$ cat config.mk
export PLATFORM = asap7
export DESIGN_NAME = fifo_axis_master
export DESIGN_NICKNAME = d
export VERILOG_FILES = /design/src/rtl/fifo_axis_master.sv
export SDC_FILE = /design/constraint.sdc
export NUM_CORES = 1
export LEC_CHECK = 0
export BUFFER_PORTS_ARGS = -buffer_cell BUFx3_ASAP7_75t_R
export CORE_MARGIN = 2
export CORE_UTILIZATION = 55
export CORNER = TC
export DETAILED_ROUTE_END_ITERATION = 6
export MAX_ROUTING_LAYER = M5
export PLACE_DENSITY = 0.91
export SYNTH_ARGS = -nofsm -noshare
export SYNTH_HDL_FRONTEND = slang
export SYNTH_SLANG_ARGS = --single-unit
$ cat constraint.sdc
# times in ps, capacitances in fF
create_clock -name clk -period 290 [get_ports clk]
set_input_delay 29 -clock clk [delete_from_list [all_inputs] [get_ports clk]]
set_output_delay 29 -clock clk [all_outputs]
set_load 1 [all_outputs]
$ cat src/rtl/fifo_axis_master.sv
// fifo_axis_master: drains an FWFT synchronous FIFO into an AXI4-Stream master.
// A two-entry buffer (head + skid) decouples FIFO pops from m_axis_tready, so
// o_fifo_rd depends only on registered occupancy. A beat counter frames the
// stream into BURST_LEN-beat packets with tlast on the final beat.
module fifo_axis_master #(
  parameter int DATA_WIDTH = 16,
  parameter int BURST_LEN  = 8,
  parameter int CNT_WIDTH  = 16
) (
  input  logic                  clk,
  input  logic                  rstn,
  input  logic                  i_enable,
  input  logic                  i_fifo_empty,
  input  logic [DATA_WIDTH-1:0] i_fifo_data,
  output logic                  o_fifo_rd,
  output logic                  m_axis_tvalid,
  input  logic                  m_axis_tready,
  output logic [DATA_WIDTH-1:0] m_axis_tdata,
  output logic                  m_axis_tlast,
  output logic [CNT_WIDTH-1:0]  o_beat_cnt,
  output logic                  o_pkt_done,
  output logic                  o_busy
);

  localparam logic [CNT_WIDTH-1:0] LAST_BEAT = CNT_WIDTH'(BURST_LEN - 1);

  // Buffer occupancy doubles as the control state: 0, 1 or 2 words held.
  typedef enum logic [1:0] {
    S_EMPTY = 2'd0,
    S_ONE   = 2'd1,
    S_TWO   = 2'd2
  } occ_t;

  occ_t                  state, state_next;
  logic [DATA_WIDTH-1:0] head, skid;
  logic [CNT_WIDTH-1:0]  beat;
  logic                  pkt_done;
  logic                  rd;
  logic                  pop;

  // Reads are gated by reset so the pop strobe is low while rstn is asserted.
  assign rd            = rstn && i_enable && !i_fifo_empty && (state != S_TWO);
  assign m_axis_tvalid = (state != S_EMPTY);
  assign pop           = m_axis_tvalid && m_axis_tready;
  assign m_axis_tdata  = head;
  assign m_axis_tlast  = m_axis_tvalid && (beat == LAST_BEAT);
  assign o_fifo_rd     = rd;
  assign o_beat_cnt    = beat;
  assign o_pkt_done    = pkt_done;
  assign o_busy        = m_axis_tvalid;

  // Occupancy state register.
  always_ff @(posedge clk or negedge rstn) begin
    if (!rstn) state <= S_EMPTY;
    else       state <= state_next;
  end

  // Occupancy next state: +1 on read, -1 on pop, unchanged when both happen.
  always_comb begin
    state_next = state;
    case (state)
      S_EMPTY: if (rd) state_next = S_ONE;
      S_ONE: begin
        if (rd && !pop)      state_next = S_TWO;
        else if (!rd && pop) state_next = S_EMPTY;
      end
      S_TWO:   if (pop) state_next = S_ONE;
      default: state_next = S_EMPTY;
    endcase
  end

  // Head/skid buffer: new words land in the head when it is free (or being
  // popped this cycle), otherwise in the skid; the skid shifts up on pop.
  always_ff @(posedge clk or negedge rstn) begin
    if (!rstn) begin
      head <= '0;
      skid <= '0;
    end else begin
      if (rd && (state == S_EMPTY || pop)) head <= i_fifo_data;
      else if (pop && state == S_TWO)      head <= skid;
      if (rd && state == S_ONE && !pop)    skid <= i_fifo_data;
    end
  end

  // Beat counter and packet-done pulse; the counter survives i_enable=0.
  always_ff @(posedge clk or negedge rstn) begin
    if (!rstn) begin
      beat     <= '0;
      pkt_done <= 1'b0;
    end else begin
      pkt_done <= pop && m_axis_tlast;
      if (pop) beat <= (beat == LAST_BEAT) ? '0 : beat + CNT_WIDTH'(1);
    end
  end

`ifndef SYNTHESIS
  logic                  hold_q;
  logic [DATA_WIDTH-1:0] held_data;

  // Remember whether the previous cycle was a stalled beat and what it carried.
  always_ff @(posedge clk or negedge rstn) begin
    if (!rstn) begin
      hold_q    <= 1'b0;
      held_data <= '0;
    end else begin
      hold_q    <= m_axis_tvalid && !m_axis_tready;
      held_data <= head;
    end
  end

  // Protocol sanity: no pop of an empty FIFO, legal occupancy, stable stalled data.
  always_ff @(posedge clk) begin
    if (rstn) begin
      assert (!(rd && i_fifo_empty))
        else $fatal(1, "fifo_axis_master: FIFO read while empty");
      assert (state == S_EMPTY || state == S_ONE || state == S_TWO)
        else $fatal(1, "fifo_axis_master: occupancy above 2");
      assert (!hold_q || head == held_data)
        else $fatal(1, "fifo_axis_master: tdata changed while stalled");
    end
  end
`endif

endmodule

==> results of run 1 <==
[power breakdown]
part | leakage, nW | switching [mW] | internal, mW
Combinational | 22.4 | 0.110 | 0.150
Clock | 0.819 | 0.0638 | 0.0372
Sequential | 9.24 | 0.0386 | 0.267
Total | 32.4 | 0.212 | 0.454
[placed cells by master, fill, tap and decap left out]
| cell type | count |
|---|---|
| XNOR2x1_ASAP7_75t_R | 3 |
| OA211x2_ASAP7_75t_R | 1 |
| OA21x2_ASAP7_75t_R | 19 |
| OR4x2_ASAP7_75t_R | 3 |
| AND4x1_ASAP7_75t_R | 5 |
| BUFx10_ASAP7_75t_R | 1 |
| TIEHIx1_ASAP7_75t_R | 51 |
| AO21x1_ASAP7_75t_R | 2 |
| AOI211x1_ASAP7_75t_R | 1 |
| BUFx6f_ASAP7_75t_R | 1 |
| NOR2x1_ASAP7_75t_R | 20 |
| INVx1_ASAP7_75t_R | 37 |
| OR2x2_ASAP7_75t_R | 1 |
| BUFx2_ASAP7_75t_R | 32 |
| AND2x2_ASAP7_75t_R | 5 |
| AOI21x1_ASAP7_75t_R | 1 |
| DFFASRHQNx1_ASAP7_75t_R | 51 |
| BUFx3_ASAP7_75t_R | 70 |
| AND3x1_ASAP7_75t_R | 4 |
| OR3x2_ASAP7_75t_R | 1 |
| OR4x1_ASAP7_75t_R | 6 |
| NAND2x1_ASAP7_75t_R | 17 |
| INVx2_ASAP7_75t_R | 1 |
| OAI21x1_ASAP7_75t_R | 3 |
| OR3x1_ASAP7_75t_R | 7 |
| OR5x1_ASAP7_75t_R | 1 |
| XNOR2x2_ASAP7_75t_R | 9 |
| AND4x2_ASAP7_75t_R | 1 |
| INVx4_ASAP7_75t_R | 1 |
| AO221x1_ASAP7_75t_R | 16 |
[worst paths after layout]
check | startpoint | cells after the start | slack [ps] | end
max reg2reg | o_beat_cnt[0] | 4 | 6 | o_beat_cnt[9]
max | o_beat_cnt[11] | 4 | 5 | m_axis_tlast
min reg2reg | o_beat_cnt[3] | 1 | 62 | o_beat_cnt[3]
min | i_fifo_data[7] | 3 | 3 | skid[7]
max in group asynchronous | rstn | 4 | 210 | skid[13]
min in group asynchronous | rstn | 4 | 11 | o_pkt_done
[layout make-up]
cell class / instances / area (µm²) / area share
clock inverters: 1 / 0.0875 / 0.00184
tie cells: 51 / 2.23 / 0.0469
flip-flops and latches: 51 / 19.3 / 0.407
clock buffers: 7 / 0.642 / 0.0135
inverters: 38 / 1.68 / 0.0353
multi-input cells: 126 / 13.7 / 0.288
repair buffers: 97 / 8.16 / 0.172
well taps: 58 / 1.69 / 0.0356
[repair_timing]
item / CTS / global route
pin swaps: 0 / 4
endpoints found under the setup margin: 1 / 1
setup buffers: 4 / 2
hold endpoints to repair: 37 / 5
hold buffers: 21 / 5
resized for setup: 0 / 0
[sequential cells by signal (all words and copies together) (netlist names)]
signal	flops
o_pkt_done	1
o_beat_cnt	16
m_axis_tdata	16
skid	16
state	2
[layer usage]
metal,track usage,up-vias
M1,-,982
M2,0.129,1385
M3,0.118,210
M4,0.0353,29
M5,0.0194,0
M6,-,0
M7,-,-
[synth_stat cells, drive strengths merged]
| cell | count |
|---|---|
| AND2 | 5 |
| AND3 | 4 |
| AND4 | 6 |
| AO21 | 2 |
| AO221 | 16 |
| AOI21 | 1 |
| AOI211 | 1 |
| BUF | 10 |
| DFFASRHQN | 51 |
| INV | 38 |
| NAND2 | 17 |
| NOR2 | 20 |
| OA21 | 19 |
| OA211 | 1 |
| OAI21 | 3 |
| OR2 | 1 |
| OR3 | 8 |
| OR4 | 9 |
| OR5 | 1 |
| TIEHI | 1 |
| XNOR2 | 12 |
[metrics by stage]
| stage | util | setup TNS [ps] |
|---|---|---|
| 2_1_floorplan | - | 0 |
| 3_5_place_dp | 0.712 | 0 |
| 6_report | 0.760 | 0 |
| 3_3_place_gp | 0.712 | 0 |
| 5_1_grt | 0.760 | -6.19 |
| 4_1_cts | 0.754 | -5.37 |
[worst reg2reg max path: cells and delay by family, from the launching register on]
kind,cells,stage delay [ps]
flip-flops,1,78
AND/OR/NAND/NOR,3,161
XOR/XNOR,1,30
[cells by family (layout without fill, tap and decap cells)]
family          count (synthesis)  in the layout
simple gates                   71             71
flops                          51             51
buf+inv                        48            143
compound gates                 43             43
xor+xnor                       12             12
other cells                     1             51
==> impl_metrics.prom, run 1 <==
# TYPE chip_impl_metric gauge
chip_impl_info{name="critical_path_class",value="reg2out"} 1
chip_impl_metric{name="row_count",unit=""} 29
chip_impl_metric{name="numCtsBuffers",unit=""} 5
chip_impl_metric{name="grt_start_max_net_pins",unit=""} 49
chip_impl_metric{name="leakagePower",unit="nW"} 32.4
chip_impl_metric{name="initial_utilization",unit=""} 0.570
chip_impl_metric{name="grt_usage",unit=""} 0.0800
chip_impl_metric{name="htreeDepth",unit=""} 2
chip_impl_info{name="highest_metal_layer_with_signal_wires",value="M5"} 1
chip_impl_metric{name="layout.filler_cells",unit=""} 289
chip_impl_metric{name="ys_types",unit=""} 29
chip_impl_metric{name="drc",unit=""} 0
chip_impl_metric{name="slew_at_the_pin_with_the_worst_max_slew_slack",unit="ps"} 138
chip_impl_metric{name="wl_m3",unit="µm"} 345
chip_impl_metric{name="adder_cell_share_of_the_synthesized_area",unit=""} 0
chip_impl_metric{name="synth_area",unit="µm²"} 35.7
chip_impl_metric{name="stdcell_area",unit="µm²"} 47.5
chip_impl_metric{name="preCtsSetupSlack",unit="ps"} 16.7
chip_impl_metric{name="cellPowerDensity",unit="nW/µm²"} 14000
chip_impl_info{name="run_status",value="completed"} 1
chip_impl_metric{name="grt_first_pass_wirelength",unit="µm"} 1200
chip_impl_info{name="synth_area_leaders",value="DFFASRHQNx1_ASAP7_75t_R 54%, AO221x1_ASAP7_75t_R 6.5%, OA21x2_ASAP7_75t_R 5.4%, NOR2x1_ASAP7_75t_R 4.9%, INVx1_ASAP7_75t_R 4.5%"} 1
chip_impl_metric{name="post_synth.cell_area_avg",unit="µm²"} 0.158
chip_impl_metric{name="gp_congestion",unit=""} 0.600
chip_impl_metric{name="cts_sinks",unit=""} 51
chip_impl_metric{name="post_synth_and_or_nand_nor_area_fraction",unit=""} 0.183
chip_impl_metric{name="global_route.overflow_total",unit=""} 0
chip_impl_info{name="synth_comb_area_leader",value="simple AND/OR/NAND/NOR gates"} 1
chip_impl_metric{name="yosysWarnings",unit=""} 1
chip_impl_metric{name="setup_viol_count_final",unit=""} 0
chip_impl_metric{name="synthXorXnorAreaFrac",unit=""} 0.0552
chip_impl_metric{name="die_height",unit="µm"} 12.1
chip_impl_info{name="tritoncts_clock_tree",value="built"} 1
chip_impl_metric{name="worst_clock_skew",unit="ps"} 5.53
chip_impl_metric{name="finalCritPeriodShare",unit=""} 0.983
chip_impl_info{name="worst_path_most_repeated_cell",value="AND4x1_ASAP7_75t_R"} 1
chip_impl_metric{name="antenna_cells",unit=""} 0
chip_impl_metric{name="grt_pass1_vias",unit=""} 2545
chip_impl_info{name="cell_chain_of_the_critical_path",value="AND4x1 > AND3x1 > AND4x1 > BUFx3"} 1
chip_impl_metric{name="overall_die_area",unit="µm²"} 145
chip_impl_metric{name="dr_wl_m4",unit="µm"} 113
chip_impl_metric{name="postSynthCellCount",unit=""} 226
chip_impl_metric{name="layout-drive-gt1-share",unit=""} 0.394
chip_impl_metric{name="boundaryPins",unit=""} 58
chip_impl_metric{name="drt-wirelength-per-cell",unit="µm"} 1.70
chip_impl_metric{name="timing.final.hold_violations",unit=""} 0
chip_impl_metric{name="drt-pass1-iter-count",unit=""} 5
chip_impl_info{name="timing.critical_path.slowest_stage_cell",value="DFFASRHQNx1_ASAP7_75t_R"} 1
chip_impl_metric{name="path_buf_inv",unit=""} 1
chip_impl_metric{name="fin_hold_ws",unit="ps"} 3.22
chip_impl_metric{name="synth_seq_area_share",unit=""} 0.542
chip_impl_metric{name="cp_data_required_time",unit="ps"} 261
chip_impl_metric{name="fmax",unit="MHz"} 3510
chip_impl_metric{name="final_period_minus_worst_setup_slack",unit="ps"} 285
chip_impl_metric{name="layout-area-overhead-vs-synth",unit="%"} 33.3
chip_impl_metric{name="worst_slew_margin_rel",unit=""} 0.570
chip_impl_metric{name="clock_latency",unit="ps"} 56
chip_impl_metric{name="netlist.area_leader.share",unit=""} 0.542
chip_impl_info{name="cts.root.buffer_cell",value="BUFx2_ASAP7_75t_R"} 1
chip_impl_metric{name="fin_total_pwr",unit="mW"} 0.666
chip_impl_metric{name="area_fraction_in_compound_gates_after_synthesis",unit=""} 0.146
chip_impl_metric{name="post-dp-hpwl",unit="µm"} 541
chip_impl_metric{name="placed_cells",unit=""} 391
chip_impl_metric{name="route.vias.total",unit=""} 2606
chip_impl_metric{name="vias_per_cell",unit=""} 6.07
chip_impl_metric{name="placement.cell_area",unit="µm²"} 44.6
chip_impl_metric{name="max_stage_delay_on_crit_path",unit="ps"} 77
chip_impl_metric{name="setup_slack",unit="ps"} 4.91
chip_impl_info{name="synth_top_area_cell",value="DFFASRHQNx1_ASAP7_75t_R"} 1
chip_impl_metric{name="cts-root-to-sink-buffers",unit=""} 2
chip_impl_info{name="grt_setup_unrepaired",value="true"} 1
chip_impl_metric{name="first_iter_violations",unit=""} 122
chip_impl_metric{name="stdcell_count",unit=""} 429
chip_impl_metric{name="core_area",unit="µm²"} 62.6
chip_impl_metric{name="nNetsFinal",unit=""} 391
chip_impl_metric{name="worst_ir_drop_vdd",unit="mV"} 3.52
chip_impl_metric{name="port_buffers",unit=""} 57
chip_impl_metric{name="cts.reportedPaths.clkPinSlew",unit="ps"} 44
chip_impl_metric{name="detail-route-antenna-nets",unit=""} 0
chip_impl_metric{name="die_width",unit="µm"} 12.1
chip_impl_metric{name="timing.final.max_slew_violations",unit=""} 0
chip_impl_metric{name="ys_seq_elements",unit=""} 51
chip_impl_info{name="path_delay_family",value="simple AND/OR/NAND/NOR gates"} 1
chip_impl_info{name="worst_setup_path_end_kind",value="output pin"} 1
chip_impl_metric{name="routed_wl",unit="µm"} 731
chip_impl_info{name="critical_path.startpoint_type",value="flip-flop"} 1
chip_impl_metric{name="m2Wirelength",unit="µm"} 238
chip_impl_metric{name="worst-endpoint-arrival",unit="ps"} 256
chip_impl_info{name="timing.hold.worst.class",value="in2reg"} 1
chip_impl_metric{name="max_cap_violations",unit=""} 0
chip_impl_metric{name="largest_fanout_of_any_net_on_the_critical_path",unit=""} 4
(Power assumes the default switching activity.)
==> run 2: changes to the inputs <==
- clock period: 290 -> 305 ps (I/O delays scaled with it)
==> run 2 against run 1 <==
Effect of this change:
- highest routed layer unchanged
- combinational power decreased by 12%
- via count increased by 0.15%
- clock power decreased by 16%
- critical path depth increased by 1
- worst setup slack got worse by 1.8 ps
- first-iteration DRC count increased by 2.5%
- register-to-register slack improved by 15 ps
- routed wire length increased by 3.1%
==> impl_metrics.prom, run 2 (same netlist as run 1, synthesis figures left out) <==
# TYPE chip_impl_metric gauge
chip_impl_info{name="run_status",value="completed"} 1
chip_impl_metric{name="largest_fanout_of_any_net_on_the_critical_path",unit=""} 4
chip_impl_info{name="cts.root.buffer_cell",value="BUFx2_ASAP7_75t_R"} 1
chip_impl_metric{name="max_cap_violations",unit=""} 0
chip_impl_metric{name="worst-endpoint-arrival",unit="ps"} 271
chip_impl_metric{name="grt_start_max_net_pins",unit=""} 52
chip_impl_info{name="critical_path.startpoint_type",value="flip-flop"} 1
chip_impl_metric{name="leakagePower",unit="nW"} 31.3
chip_impl_metric{name="grt_pass1_vias",unit=""} 2477
chip_impl_metric{name="boundaryPins",unit=""} 58
chip_impl_metric{name="slew_at_the_pin_with_the_worst_max_slew_slack",unit="ps"} 149
chip_impl_metric{name="cp_data_required_time",unit="ps"} 275
chip_impl_metric{name="die_width",unit="µm"} 12.1
chip_impl_metric{name="row_count",unit=""} 29
chip_impl_metric{name="fmax",unit="MHz"} 3310
chip_impl_metric{name="global_route.overflow_total",unit=""} 0
chip_impl_metric{name="htreeDepth",unit=""} 2
chip_impl_metric{name="layout-drive-gt1-share",unit=""} 0.382
chip_impl_metric{name="final_period_minus_worst_setup_slack",unit="ps"} 302
chip_impl_info{name="worst_setup_path_end_kind",value="output pin"} 1
chip_impl_metric{name="setup_viol_count_final",unit=""} 0
chip_impl_metric{name="routed_wl",unit="µm"} 754
chip_impl_metric{name="overall_die_area",unit="µm²"} 145
chip_impl_metric{name="placement.cell_area",unit="µm²"} 44.2
chip_impl_metric{name="stdcell_area",unit="µm²"} 46.7
chip_impl_metric{name="m2Wirelength",unit="µm"} 249
chip_impl_metric{name="path_buf_inv",unit=""} 2
chip_impl_metric{name="dr_wl_m4",unit="µm"} 105
chip_impl_info{name="worst_path_most_repeated_cell",value="BUFx3_ASAP7_75t_R"} 1
chip_impl_metric{name="drt-wirelength-per-cell",unit="µm"} 1.79
chip_impl_metric{name="cellPowerDensity",unit="nW/µm²"} 13100
chip_impl_metric{name="grt_usage",unit=""} 0.0810
chip_impl_metric{name="worst_ir_drop_vdd",unit="mV"} 3.43
chip_impl_metric{name="post-dp-hpwl",unit="µm"} 551
chip_impl_metric{name="route.vias.total",unit=""} 2610
chip_impl_info{name="final_cell_mix",value="66 x BUFx3_ASAP7_75t_R, 51 x DFFASRHQNx1_ASAP7_75t_R, 51 x TIEHIx1_ASAP7_75t_R"} 1
chip_impl_metric{name="drc",unit=""} 0
chip_impl_metric{name="cts-root-to-sink-buffers",unit=""} 2
chip_impl_metric{name="tns",unit="ps"} 0
chip_impl_info{name="highest_metal_layer_with_signal_wires",value="M5"} 1
chip_impl_metric{name="core_area",unit="µm²"} 62.6
chip_impl_metric{name="clock_latency",unit="ps"} 56
chip_impl_metric{name="nNetsFinal",unit=""} 384
chip_impl_info{name="critical_path_class",value="reg2out"} 1
chip_impl_metric{name="finalCritPeriodShare",unit=""} 0.990
chip_impl_metric{name="worst_clock_skew",unit="ps"} 6.23
chip_impl_metric{name="cts.repair.resized",unit=""} 0
chip_impl_metric{name="initial_utilization",unit=""} 0.570
chip_impl_metric{name="timing.final.max_slew_violations",unit=""} 0
chip_impl_metric{name="timing.final.hold_violations",unit=""} 0
chip_impl_metric{name="vias_per_cell",unit=""} 6.18
chip_impl_info{name="timing.hold.worst.class",value="in2reg"} 1
chip_impl_metric{name="layout-area-overhead-vs-synth",unit="%"} 31.1
chip_impl_metric{name="first_iter_violations",unit=""} 125
chip_impl_metric{name="drt-pass1-iter-count",unit=""} 5
chip_impl_metric{name="cts_sinks",unit=""} 51
chip_impl_metric{name="gp_congestion",unit=""} 0.591
chip_impl_info{name="grt_setup_unrepaired",value="true"} 1
chip_impl_metric{name="port_buffers",unit=""} 57
chip_impl_metric{name="die_height",unit="µm"} 12.1
chip_impl_metric{name="worst_slew_margin_rel",unit=""} 0.533
chip_impl_metric{name="numCtsBuffers",unit=""} 5
chip_impl_metric{name="antenna_cells",unit=""} 0
chip_impl_info{name="path_delay_family",value="simple AND/OR/NAND/NOR gates"} 1
chip_impl_info{name="tritoncts_clock_tree",value="built"} 1
chip_impl_metric{name="r2r_slack",unit="ps"} 21
chip_impl_info{name="cell_chain_of_the_critical_path",value="BUFx3 > AND4x2 > AND3x1 > AND4x1 > BUFx3"} 1
chip_impl_metric{name="grt_first_pass_wirelength",unit="µm"} 1210
chip_impl_info{name="final_common_cell",value="BUFx3_ASAP7_75t_R"} 1
chip_impl_metric{name="max_stage_delay_on_crit_path",unit="ps"} 67
chip_impl_metric{name="detail-route-antenna-nets",unit=""} 0
chip_impl_metric{name="wl_m3",unit="µm"} 368
chip_impl_metric{name="cts.reportedPaths.clkPinSlew",unit="ps"} 43
chip_impl_info{name="timing.critical_path.slowest_stage_cell",value="DFFASRHQNx1_ASAP7_75t_R"} 1
## run 2: cell types whose count changed in the layout (fill, tap and decap cells not counted)
cell and change:
BUFx10_ASAP7_75t_R -1, BUFx2_ASAP7_75t_R -2, BUFx3_ASAP7_75t_R -4, BUFx6f_ASAP7_75t_R -1, INVx3_ASAP7_75t_R +2, INVx4_ASAP7_75t_R -1
## run 2: path summary, 6_finish.rpt
check,startpoint,endpoint,depth (start not counted)
setup reg to reg,state[0],skid[0],6
hold reg to reg,o_beat_cnt[3],o_beat_cnt[3],1
max in group asynchronous,rstn,state[1],2
hold / removal,m_axis_tready,state[1],3
setup / recovery,o_beat_cnt[5],m_axis_tlast,5
min in group asynchronous,rstn,skid[6],2
## run 2: worst min-delay path, cell delays in order
cell	delay (ps)
BUFx2_ASAP7_75t_R	13
BUFx3_ASAP7_75t_R	21
NOR2x1_ASAP7_75t_R	14
## run 2: repair_timing
action / CTS / global route
endpoints found under the hold margin: 34 / 7
hold buffers: 17 / 7
setup buffers: 0 / 2
setup endpoints to repair: 0 / 1
## run 2: final cells by class
type	count	area, µm²
clock inverter	2	0.146
inverter	38	1.68
tie	51	2.23
timing repair buffer	90	7.52
multi-input combinational	126	13.7
clock buffer	6	0.437
fill	316	15.8
sequential	51	19.3
tap	58	1.69
## run 2: routing by layer
layer  global-route usage  vias to the layer above
M5                 0.0208                        0
M1                      -                      968
M3                  0.124                      194
M4                 0.0326                       30
M6                      -                        0
M7                      -                        -
M2                  0.127                     1418
## run 2: power by group
group	internal, mW	switching (mW)
clock network	0.0229	0.0618
logic	0.133	0.0973
registers	0.253	0.0422
total	0.409	0.201
## run 2: metrics by stage
step           instances  hold slack, ps  power (mW)   util  worst slack (ps)
2_1_floorplan        276            9.34       0.433      -              42.6
3_3_place_gp         388            52.2       0.518  0.707              33.8
3_5_place_dp         388            54.6       0.523  0.707              31.6
4_1_cts              413           0.536       0.607  0.736              1.23
5_1_grt              422          0.0424       0.634  0.747             -6.53
6_report             422            1.77       0.611  0.747              3.06
==> run 3: changes to the inputs <==
- clock period: 305 -> 330 ps (I/O delays scaled with it)
==> run 3 against run 2 <==
Effect of this change:
- worst setup slack better by 24 ps
- sequential share of layout area is 0.52 points higher
- clock skew is 0.25 ps lower
- via count is 1.8% lower
- total power is 7.7% lower
- clock power is 4.3% higher
- critical path depth is 1 lower
- combinational power is 14% lower
- register-to-register slack better by 12 ps
- routed wire length is 4.5% lower
- critical path type unchanged
- largest cell class unchanged
- highest routed layer unchanged
==> impl_metrics.prom, run 3 (same netlist as run 1, synthesis figures left out) <==
# TYPE chip_impl_metric gauge
chip_impl_metric{name="drc",unit=""} 0
chip_impl_metric{name="power.switching_fraction",unit=""} 0.322
chip_impl_info{name="critical_path.startpoint_type",value="flip-flop"} 1
chip_impl_metric{name="seqPwrFrac",unit=""} 0.493
chip_impl_metric{name="setup_viol_count_final",unit=""} 0
chip_impl_metric{name="worst-endpoint-arrival",unit="ps"} 270
chip_impl_metric{name="placed_cells",unit=""} 385
chip_impl_info{name="run_status",value="completed"} 1
chip_impl_metric{name="initial_utilization",unit=""} 0.570
chip_impl_metric{name="antenna_cells",unit=""} 0
chip_impl_metric{name="comb_power_share",unit=""} 0.351
chip_impl_metric{name="fmax",unit="MHz"} 3300
chip_impl_metric{name="first_iter_violations",unit=""} 129
chip_impl_metric{name="worst_ir_drop_vdd",unit="mV"} 3.74
chip_impl_metric{name="vias_per_cell",unit=""} 6.20
chip_impl_metric{name="drt-pass1-iter-count",unit=""} 4
chip_impl_metric{name="cts.reportedPaths.clkPinSlew",unit="ps"} 43
chip_impl_info{name="cts.root.buffer_cell",value="BUFx2_ASAP7_75t_R"} 1
chip_impl_metric{name="clock_latency",unit="ps"} 56
chip_impl_metric{name="detail-route-antenna-nets",unit=""} 0
chip_impl_metric{name="nNetsFinal",unit=""} 375
chip_impl_metric{name="die_width",unit="µm"} 12.1
chip_impl_metric{name="leakagePower",unit="nW"} 30.6
chip_impl_info{name="worst_path_most_repeated_cell",value="AND4x1_ASAP7_75t_R"} 1
chip_impl_metric{name="internal_power",unit="mW"} 0.382
chip_impl_metric{name="power_share_of_the_clock_group",unit=""} 0.156
chip_impl_metric{name="global_route.overflow_total",unit=""} 0
chip_impl_metric{name="sw_pwr",unit="mW"} 0.182
chip_impl_metric{name="timing.final.hold_violations",unit=""} 0
chip_impl_metric{name="boundaryPins",unit=""} 58
chip_impl_info{name="grt_setup_unrepaired",value="false"} 1
chip_impl_metric{name="register_to_register_path_depth",unit=""} 4
chip_impl_metric{name="finalCritPeriodShare",unit=""} 0.919
chip_impl_metric{name="worst_clock_skew",unit="ps"} 5.98
chip_impl_metric{name="cts_sinks",unit=""} 51
chip_impl_metric{name="cts-root-to-sink-buffers",unit=""} 2
chip_impl_info{name="timing.hold.worst.class",value="in2reg"} 1
chip_impl_metric{name="slew_at_the_pin_with_the_worst_max_slew_slack",unit="ps"} 137
chip_impl_metric{name="tns",unit="ps"} 0
chip_impl_metric{name="cellPowerDensity",unit="nW/µm²"} 12200
chip_impl_metric{name="grt_pass1_vias",unit=""} 2413
chip_impl_metric{name="worst_slew_margin_rel",unit=""} 0.571
chip_impl_metric{name="gp_congestion",unit=""} 0.595
chip_impl_metric{name="preCtsSetupSlack",unit="ps"} 37.9
chip_impl_metric{name="fin_hold_ws",unit="ps"} 2.81
chip_impl_metric{name="row_count",unit=""} 29
chip_impl_metric{name="die_height",unit="µm"} 12.1
chip_impl_metric{name="port_buffers",unit=""} 57
chip_impl_metric{name="hold_path_depth",unit=""} 3
chip_impl_metric{name="grt_usage",unit=""} 0.0780
chip_impl_metric{name="numCtsBuffers",unit=""} 5
chip_impl_metric{name="route.vias.total",unit=""} 2562
chip_impl_info{name="timing.critical_path.slowest_stage_cell",value="DFFASRHQNx1_ASAP7_75t_R"} 1
chip_impl_info{name="tritoncts_clock_tree",value="built"} 1
chip_impl_metric{name="drt-wirelength-per-cell",unit="µm"} 1.74
chip_impl_metric{name="post-dp-hpwl",unit="µm"} 530
chip_impl_metric{name="cp_data_required_time",unit="ps"} 297
chip_impl_metric{name="layout-area-overhead-vs-synth",unit="%"} 29.4
chip_impl_metric{name="overall_die_area",unit="µm²"} 145
chip_impl_metric{name="max_stage_delay_on_crit_path",unit="ps"} 89
chip_impl_metric{name="final_core_util",unit=""} 0.738
chip_impl_info{name="critical_path_class",value="reg2out"} 1
chip_impl_metric{name="layout-drive-gt1-share",unit=""} 0.366
chip_impl_metric{name="cts_post_setup_buffers_inserted",unit=""} 0
chip_impl_metric{name="htreeDepth",unit=""} 2
chip_impl_metric{name="timing.final.max_slew_violations",unit=""} 0
chip_impl_metric{name="final_period_minus_worst_setup_slack",unit="ps"} 303
chip_impl_metric{name="core_area",unit="µm²"} 62.6
chip_impl_metric{name="grt_first_pass_wirelength",unit="µm"} 1170
chip_impl_info{name="final_cell_mix",value="61 x BUFx3_ASAP7_75t_R, 51 x DFFASRHQNx1_ASAP7_75t_R, 51 x TIEHIx1_ASAP7_75t_R"} 1
chip_impl_metric{name="routed_wl",unit="µm"} 720
chip_impl_metric{name="grt_start_max_net_pins",unit=""} 50
chip_impl_metric{name="stdcell_count",unit=""} 413
chip_impl_metric{name="max_cap_violations",unit=""} 0
chip_impl_metric{name="setup_slack",unit="ps"} 26.7
chip_impl_metric{name="largest_fanout_of_any_net_on_the_critical_path",unit=""} 6
chip_impl_info{name="worst_setup_path_end_kind",value="output pin"} 1
chip_impl_info{name="cell_chain_of_the_critical_path",value="AND4x1 > AND3x1 > AND4x1 > BUFx3"} 1
chip_impl_info{name="final_common_cell",value="BUFx3_ASAP7_75t_R"} 1
==> run 3: cell types whose count changed in the layout (fill, tap and decap cells not counted) <==
| cell | delta |
|---|---|
| BUFx3_ASAP7_75t_R | -5 |
| BUFx2_ASAP7_75t_R | -4 |
| INVx3_ASAP7_75t_R | -2 |
| BUFx10_ASAP7_75t_R | +1 |
| INVx4_ASAP7_75t_R | +1 |
==> run 3: power groups by stage <==
stage / sequential (mW) / combinational, mW / clock, mW
after floorplan: 0.279 / 0.121 / 0
final: 0.278 / 0.198 / 0.0882
after detailed placement: 0.283 / 0.195 / 0
after global routing: 0.282 / 0.209 / 0.0953
after global placement: 0.282 / 0.193 / 0
after CTS: 0.277 / 0.200 / 0.0899
==> run 3: final timing paths <==
check | startpoint | endpoint | slack [ps]
worst min-delay path | m_axis_tready | state[1] | 3
worst max-delay path | o_beat_cnt[10] | m_axis_tlast | 27
max in group asynchronous | rstn | m_axis_tdata[13] | 248
min in group asynchronous | rstn | state[0] | 13
worst min register to register | o_beat_cnt[3] | o_beat_cnt[3] | 61
worst max register to register | state[0] | o_beat_cnt[9] | 34
==> run 3: metal layers <==
layer | track usage | up-vias | wire length (µm)
M2 | 0.126 | 1397 | 246
M7 | - | - | 0
M3 | 0.115 | 186 | 344
M5 | 0.0141 | 0 | 24
M1 | - | 949 | -
M6 | - | 0 | 0
M4 | 0.0380 | 30 | 104
==> run 3: critical path: cells and delay by family (launching register included) <==
family	cells	cell delay (ps)
flip-flops	1	89
buffers and inverters	1	20
AND/OR/NAND/NOR	3	104
==> run 3: area by class of cell <==
| class | count | area, µm² |
|---|---|---|
| Tie cell | 51 | 2.23 |
| Sequential cell | 51 | 19.3 |
| Clock inverter | 1 | 0.0875 |
| Multi-Input combinational cell | 126 | 13.7 |
| Fill cell | 313 | 16.4 |
| Clock buffer | 7 | 0.642 |
| Tap cell | 58 | 1.69 |
| Timing Repair Buffer | 81 | 6.79 |
| Inverter | 38 | 1.68 |
==> run 3: stage by stage <==
stage	area (µm²)	power, mW
final	46.2	0.564
after global routing	46.2	0.586
after CTS	46.2	0.567
after detailed placement	44.0	0.478
after global placement	44.0	0.475
after floorplan	37.8	0.400
==> run 3: repair_timing <==
item	in CTS	in global routing
hold buffers	20	0
hold endpoints to repair	36	0
gates resized for setup	0	0
